`config.mk`:
```
export PLATFORM = asap7
export DESIGN_NAME = pic_inta_sequencer
export DESIGN_NICKNAME = d
export VERILOG_FILES = /design/src/rtl/pic_inta_sequencer_pkg.sv /design/src/rtl/pic_inta_sequencer_priority_resolver.sv /design/src/rtl/pic_inta_sequencer.sv
export SDC_FILE = /design/constraint.sdc
export NUM_CORES = 1
export LEC_CHECK = 0
export BUFFER_PORTS_ARGS = -buffer_cell BUFx4_ASAP7_75t_R
export CORE_MARGIN = 1.2
export CORE_UTILIZATION = 50
export CORNER = WC
export DETAILED_ROUTE_END_ITERATION = 8
export PLACE_DENSITY = 0.82
export SYNTH_ARGS = -nofsm -noshare
export SYNTH_HDL_FRONTEND = slang
export SYNTH_SLANG_ARGS = --single-unit
```
`constraint.sdc`:
```
# times in ps, capacitances in fF
create_clock -name clk -period 590 [get_ports clk]
set_input_delay 59 -clock clk [delete_from_list [all_inputs] [get_ports clk]]
set_output_delay 59 -clock clk [all_outputs]
set_load 10 [all_outputs]
```
`src/rtl/pic_inta_sequencer_pkg.sv`:
```
// Shared types and constants for the 8259-style INTA sequencer.
// Levels, FSM states, OCW2 command codes and priority helper functions live here.
package pic_pkg;

  localparam int NUM_LEVELS = 8;
  localparam int LVL_W      = 3;

  typedef enum logic [1:0] {
    IDLE = 2'd0,
    ACK1 = 2'd1,
    ACK2 = 2'd2
  } state_t;

  // OCW2 {R, SL, EOI}
  localparam logic [2:0] EOI_NS  = 3'b001;
  localparam logic [2:0] EOI_SP  = 3'b011;
  localparam logic [2:0] ROT_NS  = 3'b101;
  localparam logic [2:0] ROT_SP  = 3'b111;
  localparam logic [2:0] SET_PRI = 3'b110;

  // 0 is the highest rank; the level just after lp ranks first
  function automatic logic [LVL_W-1:0] prio_rank(input logic [LVL_W-1:0] lvl,
                                                 input logic [LVL_W-1:0] lp);
    return lvl - lp - 3'd1;
  endfunction

  function automatic logic [NUM_LEVELS-1:0] onehot(input logic [LVL_W-1:0] lvl);
    return NUM_LEVELS'(1) << lvl;
  endfunction

endpackage

```
`src/rtl/pic_inta_sequencer_priority_resolver.sv`:
```
// Combinational rotating-priority resolver: finds the highest-ranked set bit
// of req, where level (lp+1) mod 8 ranks first.
module pic_priority_resolver
  import pic_pkg::*;
(
  input  logic [NUM_LEVELS-1:0] req,
  input  logic [LVL_W-1:0]      lp,
  output logic                  valid,
  output logic [LVL_W-1:0]      level
);

  logic [NUM_LEVELS-1:0] rot;
  logic [LVL_W-1:0]      off;

  // rot[0] is the request that currently ranks highest
  for (genvar i = 0; i < NUM_LEVELS; i++) begin : g_rot
    assign rot[i] = req[LVL_W'(lp + LVL_W'(i) + 3'd1)];
  end

  always_comb begin
    valid = 1'b0;
    off   = '0;
    for (int i = NUM_LEVELS - 1; i >= 0; i--) begin
      if (rot[i]) begin
        valid = 1'b1;
        off   = LVL_W'(i);
      end
    end
  end

  assign level = lp + off + 3'd1;

endmodule

```
`src/rtl/pic_inta_sequencer.sv`:
```
// INTA sequencer: raises INT, resolves the winner, owns the ISR, runs the
// two-pulse 8086 acknowledge and executes OCW2 EOI/rotation commands.
module pic_inta_sequencer
  import pic_pkg::*;
#(
  parameter logic [LVL_W-1:0] RESET_LP = 3'd7
) (
  input  logic                  clk,
  input  logic                  reset,
  input  logic [NUM_LEVELS-1:0] irr,
  input  logic [NUM_LEVELS-1:0] imr,
  input  logic                  inta_n,
  input  logic [4:0]            icw2_base,
  input  logic                  aeoi,
  input  logic                  ocw2_valid,
  input  logic [2:0]            ocw2_cmd,
  input  logic [LVL_W-1:0]      ocw2_level,
  output logic                  int_o,
  output logic [NUM_LEVELS-1:0] isr,
  output logic [NUM_LEVELS-1:0] irr_clr,
  output logic [7:0]            vec_out,
  output logic                  vec_oe
);

  state_t                state, state_nxt;
  logic                  inta_q, fall, rise;
  logic [LVL_W-1:0]      lp, lp_nxt, lvl, lvl_nxt;
  logic                  spur, spur_nxt;
  logic                  int_nxt, vec_oe_nxt;
  logic [7:0]            vec_out_nxt;
  logic [NUM_LEVELS-1:0] elig, isr_set, aeoi_clr, ocw_clr, irr_clr_nxt, isr_nxt;
  logic                  req_vld, isr_vld, pending;
  logic [LVL_W-1:0]      req_lvl, isr_lvl;

  assign elig = irr & ~imr;
  assign fall = inta_q & ~inta_n;
  assign rise = ~inta_q & inta_n;

  pic_priority_resolver u_req_res (.req(elig), .lp(lp), .valid(req_vld), .level(req_lvl));
  pic_priority_resolver u_isr_res (.req(isr),  .lp(lp), .valid(isr_vld), .level(isr_lvl));

  assign pending = req_vld &&
                   (!isr_vld || (prio_rank(req_lvl, lp) < prio_rank(isr_lvl, lp)));

  always_comb begin
    state_nxt   = state;
    int_nxt     = 1'b0;
    vec_oe_nxt  = vec_oe;
    vec_out_nxt = vec_out;
    lvl_nxt     = lvl;
    spur_nxt    = spur;
    isr_set     = '0;
    aeoi_clr    = '0;
    irr_clr_nxt = '0;
    case (state)
      IDLE: begin
        int_nxt    = pending;
        vec_oe_nxt = 1'b0;
        if (fall) begin
          int_nxt   = 1'b0;
          state_nxt = ACK1;
          if (req_vld) begin
            isr_set     = onehot(req_lvl);
            irr_clr_nxt = onehot(req_lvl);
            lvl_nxt     = req_lvl;
            spur_nxt    = 1'b0;
          end else begin
            // nothing eligible any more: answer with the level-7 vector
            lvl_nxt  = 3'd7;
            spur_nxt = 1'b1;
          end
        end
      end
      ACK1: begin
        if (fall) begin
          state_nxt   = ACK2;
          vec_oe_nxt  = 1'b1;
          vec_out_nxt = {icw2_base, lvl};
        end
      end
      ACK2: begin
        if (rise) begin
          state_nxt  = IDLE;
          vec_oe_nxt = 1'b0;
          if (aeoi && !spur) aeoi_clr = onehot(lvl);
        end
      end
      default: state_nxt = IDLE;
    endcase
  end

  // OCW2 acts in every state; a same-cycle INTA set overrides its clear
  always_comb begin
    ocw_clr = '0;
    lp_nxt  = lp;
    if (ocw2_valid) begin
      case (ocw2_cmd)
        EOI_NS: if (isr_vld) ocw_clr = onehot(isr_lvl);
        EOI_SP: ocw_clr = onehot(ocw2_level);
        ROT_NS: if (isr_vld) begin
          ocw_clr = onehot(isr_lvl);
          lp_nxt  = isr_lvl;
        end
        ROT_SP: begin
          ocw_clr = onehot(ocw2_level);
          lp_nxt  = ocw2_level;
        end
        SET_PRI: lp_nxt = ocw2_level;
        default: ;
      endcase
    end
  end

  assign isr_nxt = (isr & ~(ocw_clr | aeoi_clr)) | isr_set;

  always_ff @(posedge clk) begin
    if (reset) begin
      state   <= IDLE;
      inta_q  <= 1'b1;
      isr     <= '0;
      int_o   <= 1'b0;
      irr_clr <= '0;
      vec_oe  <= 1'b0;
      vec_out <= '0;
      lp      <= RESET_LP;
      lvl     <= '0;
      spur    <= 1'b0;
    end else begin
      state   <= state_nxt;
      inta_q  <= inta_n;
      isr     <= isr_nxt;
      int_o   <= int_nxt;
      irr_clr <= irr_clr_nxt;
      vec_oe  <= vec_oe_nxt;
      vec_out <= vec_out_nxt;
      lp      <= lp_nxt;
      lvl     <= lvl_nxt;
      spur    <= spur_nxt;
    end
  end

endmodule

```
==> impl_metrics.toml, run 1 <==
[global_routing]
gr-total-overflow = 0
busiest_layer = "M2"
grt_usage = 0.0943
m4_usage = 0.0146
grt_max_degree = 20
grt_pass1_vias = 4352
use_m3 = 0.195
grtUsagem2 = 0.209
grt_pass1_wl_um = 1910

[sta]
finalCritPeriodShare = 1.12
worst_pin_slew_ps = 114
min_period_ps = 661
fmax_mhz = 1510
setup_viol = 24
rsz0062_at_grt = "true"
maxSlewViolCount = 0
setup_ws_ps = -71.1
finalSetupTns_ps = -1302
slew_headroom = 0.642
finalClockSkew_ps = 9.71
hold_violations = 0

[setup_path]
crit_fanout = 8
cpMaxStageDelayCell = "DFFHQNx2"
required_ps = 653
worstSetupStartpointType = "flip-flop"
critPathKind = "flip-flop to flip-flop"
cp-end-kind = "flip-flop"
crit_family = "simple AND/OR/NAND/NOR gates"
critPathBufInv = 1
path_cells = "NAND2x2, XNOR2x2, OR3x1, AND3x1, OR4x1, BUFx3, AOI211x1, OA21x2, OA21x2, XNOR2x1, AO32x1"
cp.arrival_ps = 724
critPathMaxStageDelay_ps = 133
critPathMostFrequentCell = "OA21x2"

[finish]
area_growth_pct = 27.9
n_antenna_cell = 0
layout-drive-gt1-share = 0.462
final_cells = 644
num-fill-cells = 487
layout.nets = 603

[synthesis]
synth_compound_area_frac = 0.250
syn-num-nets = 483
synthArstFlopShare = 0
synthXorXnorAreaFrac = 0.0548
synthCells = 451
synthAdderAreaFrac = 0
synth_comb_area_leader = "simple AND/OR/NAND/NOR gates"
synthFlopType = "DFFHQNx1"
synth_seq_cells = 36
synth_area_um2 = 50.6
yosysWarnings = 1
syn_avg_cell_area_um2 = 0.112
synthSimpleGateAreaFrac = 0.386
ys_types = 36
ys_seq_area_frac = 0.208

[placement]
io_buffers = 57
dp_hpwl_um = 974
placed_cells = 625
pre_cts_ws_ps = -62.3
gp_congestion = 0.588

[outcome]
violations = "negative setup slack"
status = "finished with violations"

[detailed_routing]
dr.pass1.iters = 4
route.vias.total = 4675
drt-initial-drc-count = 115
ant_nets = 0
avgRoutedWirePerCell_um = 1.89
drc = 0
viasPerCell = 7.26
drt_wl_total_um = 1220

[die]
die_h_um = 12.5
start_util = 0.521
fp.dieArea_um2 = 155
dieWidth_um = 12.5
ioPinCount = 58
core_area_um2 = 97.1
fp-row-count = 36

[min_path]
hp-class = "input port to flip-flop"

[clocking]
clockBufferDepth = 2
cts_hold_buf = 0
clk_pin_slew_ps = 56
clockRootBuffer = "BUFx2"
cts_buffers = 5
clk-insertion-delay-late_ps = 83
cts_sinks = 36
tritoncts = "done"
htree_levels = 2

[run]
cap_viol_max_count = 0

[pwr]
p_leak_uw = 0.918
power_density_nw_per_um2 = 4560
peakVddDrop_v = 0.00255
synth_stat cells (4+ instances only):
| library cell | count | area (um^2) |
|---|---|---|
| INVx1 | 62 | 2.71 |
| OR3x1 | 52 | 4.55 |
| AND3x1 | 40 | 3.50 |
| DFFHQNx1 | 36 | 10.5 |
| NAND2x1 | 32 | 2.80 |
| OA211x2 | 30 | 3.50 |
| AND2x2 | 21 | 1.84 |
| AO21x1 | 19 | 1.66 |
| BUFx2 | 17 | 1.24 |
| AND4x1 | 14 | 1.43 |
| OA21x2 | 13 | 1.33 |
| NOR2x1 | 10 | 0.875 |
| NOR3x1 | 10 | 1.60 |
| OR4x1 | 10 | 1.02 |
| XNOR2x2 | 10 | 1.60 |
| OR2x2 | 9 | 0.787 |
| BUFx3 | 7 | 0.612 |
| AOI211x1 | 6 | 1.05 |
| AOI21x1 | 6 | 0.700 |
| AO22x1 | 5 | 0.656 |
| OAI21x1 | 5 | 0.583 |
| AO221x1 | 4 | 0.583 |
| AOI22x1 | 4 | 0.583 |
| NAND3x1 | 4 | 0.642 |
| XOR2x2 | 4 | 0.642 |
metal layers:
layer	vias to the layer above	routed length, um
M1	1828	-
M2	2428	405
M4	77	146
M7	-	0
M5	0	77
M6	0	0
M3	342	588
per-stage QoR:
stage	power [uW]	hold WS [ps]	instance area, um^2	util
floorplan	200	76.0	50.9	-
CTS	292	12.8	64.5	0.664
finish	295	15.7	64.7	0.666
global route	304	11.5	64.7	0.666
global placement	241	90.2	61.8	0.637
detailed placement	243	91.7	61.8	0.637
logic make-up after synthesis:
logic type | count (synthesis)
flops | 36
xor+xnor | 17
simple gates | 205
buf+inv | 90
compound gates | 103
state kept, by name, indices dropped and copies added, names as in the netlist:
register	count
state	2
vec_oe	1
int_o	1
lp	3
lvl	3
vec_out	8
isr	8
spur	1
inta_q	1
irr_clr	8
power by group:
group / total [uW] / internal [uW] / switching [uW]
Combinational: 182 / 88.4 / 92.3
Sequential: 70.5 / 65.4 / 5.04
Clock: 43.0 / 21.7 / 21.2
final timing paths:
path / cells after the start / endpoint / slack, ps / startpoint
hold reg to reg: 1 / spur$_SDFFE_PP0P_ / 90 / spur$_SDFFE_PP0P_
hold / removal: 2 / vec_oe$_SDFFE_PP0P_ / 16 / reset
setup / recovery: 11 / isr[5]$_SDFF_PP0_ / -71 / lp[1]$_SDFFE_PP1P_
setup reg to reg: 11 / isr[5]$_SDFF_PP0_ / -71 / lp[1]$_SDFFE_PP1P_
cell type report:
type | instances | area (um^2) | area share
repair buffers | 140 | 12.9 | 0.199
well taps | 72 | 2.10 | 0.0324
multi-input cells | 326 | 35.4 | 0.547
clock inverters | 2 | 0.190 | 0.00293
clock buffers | 6 | 0.802 | 0.0124
inverters | 62 | 2.80 | 0.0433
flip-flops and latches | 36 | 10.5 | 0.163
timing repair:
item | 4_1_cts | 5_1_grt
setup buffers | 9 | 1
gates resized for setup | 27 | 6
pin swaps | 33 | 15
setup endpoints to repair | 24 | 24
gates cloned | 1 | 0
cells in the final DEF (no fill, tap or decap), types with 3 or more instances in the layout:
| cell | Yosys | layout |
|---|---|---|
| NOR3x1 | 10 | 10 |
| AND2x2 | 21 | 21 |
| AOI22x1 | 4 | 4 |
| AO32x1 | 3 | 3 |
| NOR2x1 | 10 | 9 |
| XOR2x2 | 4 | 4 |
| OR3x1 | 52 | 52 |
| BUFx3 | 7 | 17 |
| INVx1 | 62 | 56 |
| OA211x2 | 30 | 30 |
| AOI211x1 | 6 | 6 |
| DFFHQNx1 | 36 | 34 |
| INVx2 | 0 | 6 |
| AO22x2 | 2 | 6 |
| OR4x1 | 10 | 10 |
| NAND3x1 | 4 | 4 |
| XNOR2x1 | 3 | 3 |
| OA21x2 | 13 | 13 |
| AO21x1 | 19 | 16 |
| OR2x2 | 9 | 9 |
| BUFx4 | 0 | 57 |
| NAND2x1 | 32 | 30 |
| AO21x2 | 0 | 3 |
| BUFx6f | 3 | 10 |
| AO211x2 | 3 | 3 |
| AO221x1 | 4 | 4 |
| AND3x1 | 40 | 38 |
| BUFx2 | 17 | 60 |
| XNOR2x2 | 10 | 10 |
| AOI21x1 | 6 | 6 |
| AND4x1 | 14 | 13 |
| OAI21x1 | 5 | 5 |
Power figures use the tool's default switching activity.
==> run 2: changes to the inputs <==
--- a/config.mk
+++ b/config.mk
@@ -13,4 +13,6 @@
 export PLACE_DENSITY = 0.82
 export SYNTH_ARGS = -nofsm -noshare
 export SYNTH_HDL_FRONTEND = slang
+export SYNTH_HIERARCHICAL = 1
+export SYNTH_MINIMUM_KEEP_SIZE = 0
 export SYNTH_SLANG_ARGS = --single-unit
==> impl_metrics.toml, run 2 <==
[outcome]
status = "finished with violations"
violations = "negative setup slack"

[setup_path]
cp-end-kind = "flip-flop"
cpMaxStageDelayCell = "DFFHQNx1"
worstSetupStartpointType = "flip-flop"
crit_fanout = 30
required_ps = 650
path_cells = "INVx2, BUFx12f, NAND2x2, OA211x2, OR3x1, AND2x2, OA31x2, OA221x2, FAx1, INVx1, FAx1, XNOR2x2, OR3x1, OA21x2, NAND2x1, OA21x2"
cp.arrival_ps = 870
critPathKind = "flip-flop to flip-flop"
critPathBufInv = 3
crit_cells = 16
crit_family = "compound AO/OA/AOI/OAI gates"
critPathMaxStageDelay_ps = 97
reg2reg_depth = 16

[die]
dieWidth_um = 12.8
fp.dieArea_um2 = 163
fp-row-count = 37
ioPinCount = 58
start_util = 0.523
core_area_um2 = 103
die_h_um = 12.8

[finish]
final_cell_mix = "88 x BUFx2, 68 x INVx1, 57 x BUFx4, 45 x NAND2x1, 44 x OA211x2"
reg.largest.list = "irr_clr: 8 flops, isr: 8 flops, vec_out: 8 flops"
layout.nets = 656
num-fill-cells = 507
n_antenna_cell = 0
layout_commonest_cell = "BUFx2"
area_growth_pct = 30.2
layout-drive-gt1-share = 0.539

[placement]
gp_congestion = 0.646
io_buffers = 57
dp_hpwl_um = 963
pre_cts_ws_ps = -240

[global_routing]
gr-total-overflow = 0
grt_max_degree = 31
grt_usage = 0.0867
grt_pass1_vias = 4420
grt_pass1_wl_um = 1920

[run]
cap_viol_max_count = 0

[synthesis]
yosysWarnings = 34
synth_area_leaders = "DFFHQNx1 19%, OA211x2 9.5%, NAND2x1 8.0%"
syn_avg_cell_area_um2 = 0.115
synth_area_um2 = 53.9
synth_seq_cells = 36
synthCells = 469
yosysTopAreaCellShare = 0.195
ys_seq_area_frac = 0.195
ys_types = 53
yosys-top-cells-count = "74 x INVx1, 49 x NAND2x1, 44 x OA211x2"
synthArstFlopShare = 0
yosys.area.top_type = "DFFHQNx1"
synth.most_common_cell = "INVx1"
syn-num-nets = 505
synthFlopType = "DFFHQNx1"

[detailed_routing]
wl_m2_um = 398
wl_m4_um = 74
wl_m3_um = 664
avgRoutedWirePerCell_um = 1.71
viasPerCell = 6.76
route.vias.total = 4696
drt_wl_total_um = 1190
ant_nets = 0
drc = 0
drt-initial-drc-count = 74
dr.pass1.iters = 4

[sta]
worst_pin_slew_ps = 152
setup_ws_ps = -220
hold_violations = 0
rsz0062_at_grt = "true"
setup_viol = 23
slew_headroom = 0.525
min_period_ps = 810
fmax_mhz = 1230
finalClockSkew_ps = 8.19
maxSlewViolCount = 0
finalCritPeriodShare = 1.37

[pwr]
p_leak_uw = 1.03
peakVddDrop_v = 0.00174
power.total_uw = 320
power_density_nw_per_um2 = 4560

[clocking]
tritoncts = "done"
cts_sinks = 36
cts_buffers = 5
clk_pin_slew_ps = 56
cts_hold_buf = 0
clockBufferDepth = 2
clk-insertion-delay-late_ps = 79
htree_levels = 2
clockRootBuffer = "BUFx2"

[min_path]
hold_depth = 2
hp-class = "input port to flip-flop"
==> run 2: cell families (layout without fill, tap and decap cells) <==
group                    Yosys count  in the layout  synth area share
buffers and inverters            116            268             0.140
flip-flops                        36             36             0.195
adder cells (fa/ha/maj)            4              4            0.0151
AO/OA/AOI/OAI                    114            114             0.258
AND/OR/NAND/NOR                  183            183             0.343
XOR/XNOR                          16             16            0.0484
==> run 2: repair_timing <==
action | 4_1_cts | 5_1_grt
gates resized for setup | 29 | 27
pin swaps | 13 | 16
endpoints found under the setup margin | 23 | 24
setup buffers | 9 | 10
endpoints found under the hold margin | 0 | 0
cloned | 0 | 0
==> run 2: worst paths after layout <==
check,from,end,slack [ps]
min reg2reg,state[1]$_SDFFE_PP0P_,state[0]$_SDFFE_PP0P_,110
min,reset,state[1]$_SDFFE_PP0P_,20
max reg2reg,lp[0]$_SDFFE_PP1P_,int_o$_SDFF_PP0_,-220
max,lp[0]$_SDFFE_PP1P_,int_o$_SDFF_PP0_,-220
==> run 2: routing by layer <==
layer | share of wire | track usage | vias up
M1 | - | - | 1908
M2 | 0.34 | 0.167 | 2468
M3 | 0.56 | 0.208 | 270
M4 | 0.062 | 0.0160 | 50
M5 | 0.040 | 0.0232 | 0
M6 | 0 | 0 | 0
M7 | 0 | 0 | -
==> run 2: final cells by class <==
type                            instances  area (um^2)  area share
Multi-Input combinational cell        317         36.2       0.516
Timing Repair Buffer                  180         16.7       0.237
Inverter                               80         3.76      0.0536
Tap cell                               74         2.16      0.0308
Sequential cell                        36         10.5       0.150
Clock buffer                            8        0.889      0.0127
==> run 2: through the flow <==
step / area, um^2 / std cells / util / setup TNS (ps) / hold WS, ps
2_1_floorplan: 53.9 / 469 / - / -3755 / 79.4
3_3_place_gp: 66.1 / 668 / 0.642 / -3445 / 108
3_5_place_dp: 66.1 / 668 / 0.642 / -3624 / 112
4_1_cts: 68.6 / 685 / 0.666 / -3425 / 18.2
5_1_grt: 70.2 / 695 / 0.681 / -3995 / 13.8
6_report: 70.2 / 695 / 0.681 / -3546 / 19.8
==> run 2: power breakdown <==
part / internal, uW / switching [uW] / total [uW]
Sequential: 64.7 / 3.20 / 68.0
Clock: 20.3 / 19.8 / 40.1
Combinational: 110 / 101 / 212
Total: 195 / 124 / 320
==> run 3: changes to the inputs <==
--- a/config.mk
+++ b/config.mk
@@ -7,10 +7,10 @@
 export LEC_CHECK = 0
 export BUFFER_PORTS_ARGS = -buffer_cell BUFx4_ASAP7_75t_R
 export CORE_MARGIN = 1.2
-export CORE_UTILIZATION = 50
+export CORE_UTILIZATION = 53
 export CORNER = WC
 export DETAILED_ROUTE_END_ITERATION = 8
-export PLACE_DENSITY = 0.82
+export PLACE_DENSITY = 0.86
 export SYNTH_ARGS = -nofsm -noshare
 export SYNTH_HDL_FRONTEND = slang
 export SYNTH_HIERARCHICAL = 1
==> impl_metrics.toml, run 3 (synthesized netlist as in run 2, its figures left out) <==
[outcome]
status = "finished with violations"
violations = "negative setup slack"

[detailed_routing]
viasPerCell = 6.95
drt_wl_total_um = 1250
dr.pass1.iters = 4
drc = 0
drt-initial-drc-count = 156
wl_m3_um = 668
avgRoutedWirePerCell_um = 1.79
wl_m2_um = 409
wl_m4_um = 125
route.vias.total = 4840
ant_nets = 0

[setup_path]
cp-startpoint = "lp[0]$_SDFFE_PP1P_"
r2r-start = "lp[0]$_SDFFE_PP1P_"
endpoint = "int_o$_SDFF_PP0_"
cp.arrival_ps = 875
required_ps = 654
r2r_setup_slack_ps = -220
cp-end-kind = "flip-flop"
rr_endpoint = "int_o$_SDFF_PP0_"
worstSetupStartpointType = "flip-flop"
reg2reg_depth = 16
crit_fanout = 8
critPathKind = "flip-flop to flip-flop"

[sta]
finalCritPeriodShare = 1.37
min_period_ps = 810
rsz0062_at_grt = "true"
finalClockSkew_ps = 9.25
worst_pin_slew_ps = 155
slew_headroom = 0.514
maxSlewViolCount = 0
setup_ws_ps = -220
fmax_mhz = 1230
setup_viol = 23
finalSetupTns_ps = -3403
hold_violations = 0

[finish]
layout_commonest_cell = "BUFx2"
layout.nets = 659
layout-drive-gt1-share = 0.540
area_growth_pct = 29.6
n_antenna_cell = 0
final_util = 0.719
final_cells = 696
final_cell_mix = "97 x BUFx2, 69 x INVx1, 57 x BUFx4, 47 x NAND2x1, 44 x OA211x2"
num-fill-cells = 439
reg.largest.list = "irr_clr: 8 flops, isr: 8 flops, vec_out: 8 flops"

[min_path]
hold_depth = 2
hp-class = "input port to flip-flop"

[clocking]
tritoncts = "done"
htree_levels = 2
clk-insertion-delay-late_ps = 80
cts_buffers = 5
clk_pin_slew_ps = 59
clockRootBuffer = "BUFx2"
clockBufferDepth = 2
cts_sinks = 36

[die]
fp-row-count = 36
fp.dieArea_um2 = 156
core_area_um2 = 97.1
start_util = 0.555
dieWidth_um = 12.5
ioPinCount = 58
die_h_um = 12.5

[placement]
placed_cells = 670
dp_hpwl_um = 962
gp_congestion = 0.590
pre_cts_ws_ps = -226
io_buffers = 57

[global_routing]
grt_max_degree = 18
grt_usage = 0.0896
grt_pass1_vias = 4413
grt_pass1_wl_um = 1870
gr-total-overflow = 0

[pwr]
peakVddDrop_v = 0.00171
p_leak_uw = 1.02
power_density_nw_per_um2 = 4460

[run]
cap_viol_max_count = 0
-- run 3: final cells by class --
type,count,area (um^2),area share
multi-input combinational,317,36.2,0.518
timing repair buffer,183,16.3,0.234
sequential,36,10.5,0.150
inverter,80,3.73,0.0534
tap,72,2.10,0.0301
clock buffer,8,0.991,0.0142
-- run 3: worst min-delay path by stage --
stage | endpoint | from | slack [ps]
after global placement | vec_oe$_SDFFE_PP0P_ | vec_oe$_SDFFE_PP0P_ | 108
after CTS | state[1]$_SDFFE_PP0P_ | reset | 18
after detailed placement | vec_oe$_SDFFE_PP0P_ | vec_oe$_SDFFE_PP0P_ | 109
after global routing | state[1]$_SDFFE_PP0P_ | reset | 13
final | state[1]$_SDFFE_PP0P_ | reset | 17
after floorplan | isr[7]$_SDFF_PP0_ | reset | 79
-- run 3: through the flow --
| step | instance area (um^2) | total power, uW | hold WS [ps] |
|---|---|---|---|
| 6_report | 69.8 | 312 | 16.7 |
| 5_1_grt | 69.8 | 321 | 13.1 |
| 4_1_cts | 67.8 | 300 | 17.8 |
| 3_5_place_dp | 66.3 | 255 | 109 |
| 3_3_place_gp | 66.3 | 252 | 108 |
| 2_1_floorplan | 53.9 | 215 | 79.4 |
-- run 3: timing repair --
item	CTS	global route
endpoints found under the setup margin	23	24
resized for setup	10	26
hold buffers	0	0
setup buffers	3	14
gates cloned	1	1
pin swaps	5	31
-- run 3: worst max-delay path, cell delays in order (launching register included) --
cell and delay, ps:
DFFHQNx1 102, INVx3 37, BUFx6f 43, NAND2x2 15, OA211x2 67, OR3x1 58
AND2x2 36, OA31x2 41, OA221x2 54, FAx1 74, INVx1 38, FAx1 42
XNOR2x2 69, OR3x1 45, OA21x2 28, NAND2x1 16, OA21x2 31
-- run 3: layer usage --
metal  global-route usage  share of wire
M5                 0.0247          0.037
M4                 0.0177           0.10
M2                  0.180           0.33
M7                      0              0
M6                      0              0
M3                  0.207           0.53
-- run 3: where the power goes --
part           internal, uW  switching (uW)  total (uW)
sequential             64.7            3.32        68.1
combinational          99.5            99.6         200
clock                  23.7            19.9        43.6
